$ cat src/rtl/serial_add_if.sv
// Handshake and full-adder bus between the serial add sequencer and its surroundings.
// The slave side is the sequencer; the master side holds the requester and the external adder.
interface serial_add_if #(
    parameter int WIDTH = 4
);
    logic             start;
    logic [WIDTH-1:0] a;
    logic [WIDTH-1:0] b;
    logic             busy;
    logic             done;
    logic [WIDTH-1:0] sum;
    logic             cout;
    logic             fa_a;
    logic             fa_b;
    logic             fa_cin;
    logic             fa_y;
    logic             fa_cout;

    modport master (
        output start, a, b, fa_y, fa_cout,
        input  busy, done, sum, cout, fa_a, fa_b, fa_cin
    );

    modport slave (
        input  start, a, b, fa_y, fa_cout,
        output busy, done, sum, cout, fa_a, fa_b, fa_cin
    );
endinterface

$ cat src/rtl/serial_add_ctrl.sv
// Bit-serial adder sequencer: steps one external full adder through WIDTH cycles,
// LSB first, recirculating the carry through a register.
module serial_add_ctrl #(
    parameter int WIDTH = 4
) (
    input  logic         clk,
    input  logic         reset,
    serial_add_if.slave  bus
);
    localparam int CNT_W = (WIDTH > 1) ? $clog2(WIDTH) : 1;
    localparam logic [CNT_W-1:0] LAST = CNT_W'(WIDTH - 1);

    typedef enum logic [1:0] {IDLE, RUN, DONE} state_t;

    state_t           state;
    logic [WIDTH-1:0] a_sh;
    logic [WIDTH-1:0] b_sh;
    logic [WIDTH-1:0] s_sh;
    logic             carry;
    logic [CNT_W-1:0] cnt;
    logic             busy_r;
    logic             done_r;
    logic [WIDTH-1:0] sum_r;
    logic             cout_r;

    always_ff @(posedge clk) begin
        if (reset) begin
            state  <= IDLE;
            a_sh   <= '0;
            b_sh   <= '0;
            s_sh   <= '0;
            carry  <= 1'b0;
            cnt    <= '0;
            busy_r <= 1'b0;
            done_r <= 1'b0;
            sum_r  <= '0;
            cout_r <= 1'b0;
        end else begin
            case (state)
                IDLE: begin
                    if (bus.start) begin
                        a_sh   <= bus.a;
                        b_sh   <= bus.b;
                        carry  <= 1'b0;
                        cnt    <= '0;
                        busy_r <= 1'b1;
                        state  <= RUN;
                    end
                end
                RUN: begin
                    s_sh  <= {bus.fa_y, s_sh[WIDTH-1:1]};
                    carry <= bus.fa_cout;
                    a_sh  <= {1'b0, a_sh[WIDTH-1:1]};
                    b_sh  <= {1'b0, b_sh[WIDTH-1:1]};
                    cnt   <= cnt + CNT_W'(1);
                    if (cnt == LAST) begin
                        sum_r  <= {bus.fa_y, s_sh[WIDTH-1:1]};
                        cout_r <= bus.fa_cout;
                        cnt    <= '0;
                        done_r <= 1'b1;
                        state  <= DONE;
                    end
                end
                DONE: begin
                    done_r <= 1'b0;
                    // A start still held here chains straight into the next add,
                    // keeping throughput at one result per WIDTH+1 cycles.
                    if (bus.start) begin
                        a_sh  <= bus.a;
                        b_sh  <= bus.b;
                        carry <= 1'b0;
                        cnt   <= '0;
                        state <= RUN;
                    end else begin
                        busy_r <= 1'b0;
                        state  <= IDLE;
                    end
                end
                default: begin
                    busy_r <= 1'b0;
                    done_r <= 1'b0;
                    state  <= IDLE;
                end
            endcase
        end
    end

    // Adder drive is gated by state so the adder sees zeros outside RUN.
    assign bus.fa_a   = (state == RUN) & a_sh[0];
    assign bus.fa_b   = (state == RUN) & b_sh[0];
    assign bus.fa_cin = (state == RUN) & carry;

    assign bus.busy = busy_r;
    assign bus.done = done_r;
    assign bus.sum  = sum_r;
    assign bus.cout = cout_r;
endmodule
$ cat src/flat_wrapper.sv
// flat-port wrapper written by rule: the top's interface ports become plain ports
module serial_add_ctrl_flat 
#(
    parameter int WIDTH = 4
)
  (clk, reset, bus_start, bus_a, bus_b, bus_fa_y, bus_fa_cout, bus_busy, bus_done, bus_sum, bus_cout, bus_fa_a, bus_fa_b, bus_fa_cin);
  serial_add_if #(.WIDTH(WIDTH)) bus_i ();
  input  logic clk;
  input  logic reset;
  input wire logic [$bits(bus_i.start)-1:0] bus_start;
  input wire logic [$bits(bus_i.a)-1:0] bus_a;
  input wire logic [$bits(bus_i.b)-1:0] bus_b;
  input wire logic [$bits(bus_i.fa_y)-1:0] bus_fa_y;
  input wire logic [$bits(bus_i.fa_cout)-1:0] bus_fa_cout;
  output wire logic [$bits(bus_i.busy)-1:0] bus_busy;
  output wire logic [$bits(bus_i.done)-1:0] bus_done;
  output wire logic [$bits(bus_i.sum)-1:0] bus_sum;
  output wire logic [$bits(bus_i.cout)-1:0] bus_cout;
  output wire logic [$bits(bus_i.fa_a)-1:0] bus_fa_a;
  output wire logic [$bits(bus_i.fa_b)-1:0] bus_fa_b;
  output wire logic [$bits(bus_i.fa_cin)-1:0] bus_fa_cin;
  assign bus_i.start = bus_start;
  assign bus_i.a = bus_a;
  assign bus_i.b = bus_b;
  assign bus_i.fa_y = bus_fa_y;
  assign bus_i.fa_cout = bus_fa_cout;
  assign bus_busy = bus_i.busy;
  assign bus_done = bus_i.done;
  assign bus_sum = bus_i.sum;
  assign bus_cout = bus_i.cout;
  assign bus_fa_a = bus_i.fa_a;
  assign bus_fa_b = bus_i.fa_b;
  assign bus_fa_cin = bus_i.fa_cin;
  serial_add_ctrl #(.WIDTH(WIDTH)) u_core (.clk(clk), .reset(reset), .bus(bus_i));
endmodule
$ cat config.mk
export PLATFORM = asap7
export DESIGN_NAME = serial_add_ctrl_flat
export DESIGN_NICKNAME = d
export VERILOG_FILES = /design/src/rtl/serial_add_if.sv /design/src/rtl/serial_add_ctrl.sv /design/src/flat_wrapper.sv
export SDC_FILE = /design/constraint.sdc
export NUM_CORES = 1
export LEC_CHECK = 0
export BUFFER_PORTS_ARGS = -buffer_cell BUFx2_ASAP7_75t_R
export CORE_MARGIN = 2
export CORE_UTILIZATION = 40
export CORNER = TC
export CTS_BUF_LIST = BUFx4_ASAP7_75t_R
export DETAILED_ROUTE_END_ITERATION = 16
export GPL_TIMING_DRIVEN = 0
export PLACE_DENSITY = 0.63
export SYNTH_ARGS = -nofsm -noshare
export SYNTH_HDL_FRONTEND = slang
export SYNTH_SLANG_ARGS = --single-unit
$ cat constraint.sdc
# times in ps, capacitances in fF
create_clock -name clk -period 400 [get_ports clk]
set_input_delay 60 -clock clk [delete_from_list [all_inputs] [get_ports clk]]
set_output_delay 60 -clock clk [all_outputs]
set_load 10 [all_outputs]
==> results of run 1 <==
## worst reg2reg max path: cells and delay by family (launching register included)
family | cells | stage delay [ps]
AOI/OAI and AO/OA | 2 | 70
buffers and inverters | 1 | 27
and+or+nand+nor | 1 | 30
DFF | 1 | 62
## cells by family after synthesis
kind of cell             after synthesis  share of synthesized area, %
AO/OA/AOI/OAI                         38                         25.83
AND/OR/NAND/NOR                       34                         19.59
buffers and inverters                 30                         14.37
flip-flops                            23                         39.35
adder cells (fa/ha/maj)                1                        0.8554
## where the power goes
part           internal, uW  switching [uW]  total, uW
Sequential             72.2            1.94       74.1
Combinational          13.6            13.4       27.1
Clock                  18.1            20.4       38.5
Total                   104            35.8        140
## cell usage after synthesis (2+ instances only)
master	n
BUFx2	3
BUFx6f	3
AND2x2	2
NOR2x2	2
AO21x2	6
NOR2x1	7
INVx1	16
AND3x1	8
OA211x2	7
AND4x1	3
AO21x1	5
AO32x1	2
OR3x1	5
AOI211x1	3
OA21x2	8
BUFx12f	2
DFFHQNx1	23
AOI21x1	2
AND5x1	3
BUFx3	4
AO33x2	5
## registers in the layout, summed over array words and instances (netlist names)
name,cells
u_core.bus.busy,1
u_core.bus.done,1
u_core.b_sh,4
u_core.carry,1
u_core.s_sh,3
u_core.bus.cout,1
u_core.state,2
u_core.a_sh,4
u_core.cnt,2
u_core.bus.sum,4
## area by class of cell
| cell class | instances | area [um^2] | area share [%] |
|---|---|---|---|
| sequential | 23 | 6.707 | 33.00 |
| inverter | 18 | 0.9185 | 4.519 |
| buffer | 12 | 1.531 | 7.532 |
| clock buffer | 4 | 0.4082 | 2.009 |
| tap | 46 | 1.341 | 6.600 |
| timing repair buffer | 21 | 1.531 | 7.532 |
| multi-input combinational | 73 | 7.888 | 38.81 |
## metrics by stage
| stage | area (um^2) | cells |
|---|---|---|
| after floorplan | 17.04 | 126 |
| after global placement | 19.92 | 193 |
| after detailed placement | 19.92 | 193 |
| after CTS | 20.32 | 197 |
| after global routing | 20.32 | 197 |
| final | 20.32 | 197 |
## how the worst min path moves through the flow
stage | endpoint | slack (ps) | cells after the start
global route | u_core.carry | 29 | 2
floorplan | u_core.bus.sum[0] | 56 | 1
CTS | u_core.carry | 30 | 2
finish | u_core.carry | 31 | 2
detailed placement | u_core.bus.sum[0] | 58 | 1
global placement | u_core.bus.sum[1] | 58 | 1
## routing by layer
metal | part of all wire [%] | wire length [um]
M6 | 0 | 0
M7 | 0 | 0
M2 | 42 | 144
M4 | 9.4 | 32
M3 | 44 | 150
M5 | 4.1 | 14
## layout by cell type (no fill, tap or decap)
master    synthesis  routed
BUFx2             3      24
DFFHQNx1         23      23
INVx1            16      16
AND3x1            8       8
OA21x2            8       8
OA211x2           7       7
NOR2x1            7       7
AO21x2            6       6
AO33x2            5       5
OR3x1             5       5
AO21x1            5       5
BUFx3             4       4
BUFx4             0       4
BUFx6f            3       3
AND5x1            3       3
AND4x1            3       3
AOI211x1          3       3
BUFx12f           2       2
AO32x1            2       2
NOR2x2            2       2
AOI21x1           2       2
AND2x2            2       2
INVx8             1       1
AND2x4            1       1
NAND2x2           1       1
INVx3             1       1
OR2x2             1       1
NAND2x1           1       1
MAJx3             1       1
==> flow_summary_export.csv, run 1 <==
group,metric,value,unit
critical_path,worstPathRequired,340,ps
critical_path,rrSetupSlack,208,ps
cts,htreeDepth,1,
detailed_routing,ant_nets,0,
critical_path,rr_startpoint,"u_core.state[0]",
yosys,syn_inst,126,
critical_path,cpPeakStageDelay,63,ps
timing,setup_slack,91.59,ps
placed_design,dp_slack,153.1,ps
pwr,power,139.7,uW
layout,drive_gt1_share,48.34,%
critical_path,path_delay_family,"buffers and inverters",
placed_design,gp_congestion,0.4868,
timing,slew_headroom,83.87,%
detailed_routing,viasPerCell,6.071,
floorplan,die_x,10.53,um
yosys,syn_area_per_cell,0.1353,um^2
global_route,grt.busiest_layer,"M2",
global_route,grt_pass1_wl,554,um
detailed_routing,vias,1196,
yosys,synth_flop_cell,"DFFHQNx1",
critical_path,endpoint_kind,"primary output",
hold_path,hp-start,"bus_fa_cout",
layout,nNetsFinal,165,
layout,fin_util,50.93,%
critical_path,critPathKind,"reg2out",
detailed_routing,wl,341,um
cts,clk_pin_slew_worst_paths,24,ps
cts,cts_setup_buffers,0,
timing,fin_crit,308.4,ps
detailed_routing,drt-wirelength-per-cell,1.731,um
layout,area_delta_synth_final,19.25,%
yosys,synthArstFlopShare,0,%
pwr,ir_drop,1.909,mV
yosys,synth.area.top_cells,"DFFHQNx1 (39%), OA211x2 (4.8%), OA21x2 (4.8%), AO33x2 (4.3%), AND3x1 (4.1%)",
placed_design,portBuffers,21,
cts,numCtsBuffers,3,
critical_path,cp.depth,5,
global_route,gr-total-overflow,0,
global_route,use_m2,9.143,%
floorplan,die_area,110.8,um^2
critical_path,worstPathMaxFanout,10,
yosys,synth_nets,139,
yosys,yosysWarnings,1,
floorplan,die_h,10.53,um
yosys,ys_seq_area_share,39.35,%
layout,fillers,215,
cts,cts_tree,"done",
global_route,gr-usage-all-layers,3.817,%
timing,clock_skew,2.198,ps
global_route,grt_pass1_vias,1117,
critical_path,start_kind,"flop",
yosys,ys_types,28,
timing,whs,30.71,ps
cts,clock_latency,52,ps
critical_path,cp.arrival,248,ps
run_status,status,"finished clean",
floorplan,initial_core_util,42.71,%
yosys,synth_top_area_share,39.35,%
layout,num_antenna_cells,0,
yosys,synth_top_cell_by_area,"DFFHQNx1",
timing,tightest_slew,51.60,ps
flow_run,cap_violations,0,
cts,cts_root_buf,"BUFx4",
cts,cts.sinks,23,
floorplan,placementRows,23,
cts,ctsResizeCount,0,
timing,fin_crit_sh,77.10,%
cts,clk_path_buf_depth,2,
placed_design,dp_hpwl,254.8,um
floorplan,top_level_ports,23,
timing,setup_viol,0,
critical_path,reg2regPathDepth,4,
timing,fin_tns_setup,0,ps
pwr,leakagePower,0.01912,uW
hold_path,holdCritPathClass,"in2reg",
yosys,ys_seq_elements,23,
detailed_routing,drc,0,
floorplan,coreArea,39.91,um^2
critical_path,crit_path_start,"u_core.state[0]",
critical_path,rr_endpoint,"u_core.b_sh[1]",
critical_path,cp-endpoint,"bus_fa_b",
global_route,grtUsagem3,6.607,%
yosys,syn_area,17.04,um^2
detailed_routing,dr.pass1.iters,2,
detailed_routing,drtIter0Drc,24,
critical_path,crit_buf_inv,4,
global_route,use_m4,1.531,%
timing,drv_slew,0,
critical_path,path_cells,"BUFx12f, INVx8, BUFx3, AND3x1, BUFx2",
timing,hold_viol,0,
global_route,grt_max_degree,13,
cts,cts.hold.buffers_added,0,
pwr,power.density,6873,nW/um^2
critical_path,slowest_stage,"DFFHQNx1",
timing,fmax,3242,MHz
timing,rsz0062_at_grt,"no",
(Power assumes the default switching activity.)
==> run 2, diff against run 1 <==
Settings changed: PLACE_DENSITY 0.63 to 0.65.
Clock period 400 ps to 270 ps, I/O delays scaled along.
==> flow_summary_export.csv, run 2 (synthesis results as in run 1) <==
group,metric,value,unit
detailed_routing,drc,0,
timing,fin_tns_setup,0,ps
critical_path,reg2regPathDepth,4,
global_route,gr-usage-all-layers,3.846,%
hold_path,holdCritPathClass,"in2reg",
pwr,ir_drop,2.989,mV
layout,area_delta_synth_final,19.93,%
placed_design,dp.cells,193,
floorplan,placementRows,23,
global_route,grt_max_degree,20,
global_route,grt_pass1_vias,1192,
placed_design,dp_hpwl,257.8,um
layout,nNetsFinal,164,
pwr,pwr-share-seq,53.4,%
global_route,grt_pass1_wl,558,um
detailed_routing,viasPerCell,6.255,
timing,clock_skew,3.064,ps
pwr,switchingPower,56.07,uW
pwr,leakagePower,0.01974,uW
detailed_routing,wl_m2,137,um
detailed_routing,route.m4.wl,34,um
cts,clk_path_buf_depth,2,
timing,fin_crit_sh,96.02,%
layout,drive_gt1_share,48.00,%
cts,cts.sinks,23,
pwr,p_clk_share,27.1,%
critical_path,rrSetupSlack,79,ps
layout,stdcell_count,196,
cts,cts.hold.buffers_added,0,
timing,slew_headroom,84.01,%
timing,tightest_slew,51.16,ps
timing,hold_viol,0,
detailed_routing,drtIter0Drc,35,
global_route,gr-total-overflow,0,
critical_path,cp.arrival,219,ps
floorplan,die_area,110.8,um^2
cts,clock_latency,54,ps
critical_path,worstPathRequired,230,ps
layout,finalInstanceArea,20.44,um^2
hold_path,hp-start,"bus_fa_cout",
critical_path,worstPathMaxFanout,10,
detailed_routing,vias,1226,
cts,numCtsBuffers,3,
floorplan,die_h,10.53,um
pwr,internal_power,149.3,uW
critical_path,critPathKind,"reg2out",
placed_design,portBuffers,21,
cts,clk_pin_slew_worst_paths,27,ps
cts,cts_tree,"done",
cts,cts_root_buf,"BUFx4",
detailed_routing,drt-wirelength-per-cell,1.740,um
detailed_routing,wl,341,um
layout,num_antenna_cells,0,
detailed_routing,dr_wl_m3,149,um
timing,setup_viol,0,
placed_design,gp_congestion,0.4921,
detailed_routing,dr.pass1.iters,4,
layout,layout_common_cells,"DFFHQNx1 (23), BUFx2 (21), INVx1 (16)",
pwr,pwr-share-comb,19.5,%
critical_path,start_kind,"flop",
timing,whs,9.526,ps
flow_run,cap_violations,0,
critical_path,rr_startpoint,"u_core.state[0]",
timing,fmax,3857,MHz
critical_path,endpoint_kind,"primary output",
timing,rsz0062_at_grt,"no",
cts,ctsResizeCount,9,
placed_design,place_area,19.92,um^2
pwr,p_sw_share,27.31,%
timing,drv_slew,0,
floorplan,die_x,10.53,um
hold_path,worstHoldPathCells,2,
pwr,power.density,10050,nW/um^2
critical_path,rr_endpoint,"u_core.b_sh[2]",
detailed_routing,ant_nets,0,
floorplan,top_level_ports,23,
cts,cts_setup_buffers,0,
hold_path,holdPathEnd,"u_core.carry",
cts,htreeDepth,1,
floorplan,initial_core_util,42.71,%
timing,fin_crit,259.2,ps
run_status,status,"finished clean",
layout,final_common_cell,"DFFHQNx1",
floorplan,coreArea,39.91,um^2
## run 2: cell types whose count changed in the layout (fill, tap and decap cells not counted)
cell,delta
BUFx3,-1
INVx4,+1
BUFx6f,+3
BUFx2,-3
BUFx4,-1
## run 2: metal layers
metal / track usage (%) / vias up / share of wire [%]
M4: 1.750 / 16 / 10
M6: 0 / 0 / 0
M5: 1.612 / 0 / 5.6
M3: 7.024 / 67 / 44
M7: 0 / - / 0
M1: - / 491 / -
M2: 8.421 / 652 / 40
## run 2: worst max-delay path, stage by stage, from the launching register on
cell	delay, ps
DFFHQNx1	65
BUFx2	40
AND3x1	33
BUFx6f	25
## run 2: power by group through the flow
stage | clock, uW | sequential [uW] | combinational [uW]
after floorplan | 0 | 114 | 33.1
after global placement | 0 | 114 | 39.7
after detailed placement | 0 | 114 | 40.0
after CTS | 56.4 | 110 | 40.1
after global routing | 59.1 | 110 | 41.8
final | 55.6 | 110 | 40.0
## run 2: final cells by class
cell class / instances / area (um^2)
sequential: 23 / 6.707
clock buffer: 3 / 0.3062
timing repair buffer: 21 / 1.750
tap: 46 / 1.341
buffer: 11 / 1.443
fill: 228 / 19.46
clock inverter: 1 / 0.08748
inverter: 18 / 0.9185
multi-input combinational: 73 / 7.888
## run 2: worst max path at each step
stage	from	cells after the start	slack [ps]	endpoint
2_1_floorplan	u_core.state[0]	4	51	bus_fa_a
3_3_place_gp	u_core.state[0]	5	41	bus_fa_cin
3_5_place_dp	u_core.state[0]	5	41	bus_fa_cin
4_1_cts	u_core.state[1]	3	10	bus_fa_cin
5_1_grt	u_core.state[0]	4	4	bus_fa_b
6_report	u_core.state[1]	3	11	bus_fa_b
## run 2: metrics by stage
stage	power [uW]	utilization [%]	worst slack, ps
finish	205.3	51.22	10.76
global placement	153.7	49.91	41.15
detailed placement	154.1	49.91	40.95
global route	210.9	51.22	3.588
CTS	206.4	51.22	10.44
floorplan	146.9	-	50.68
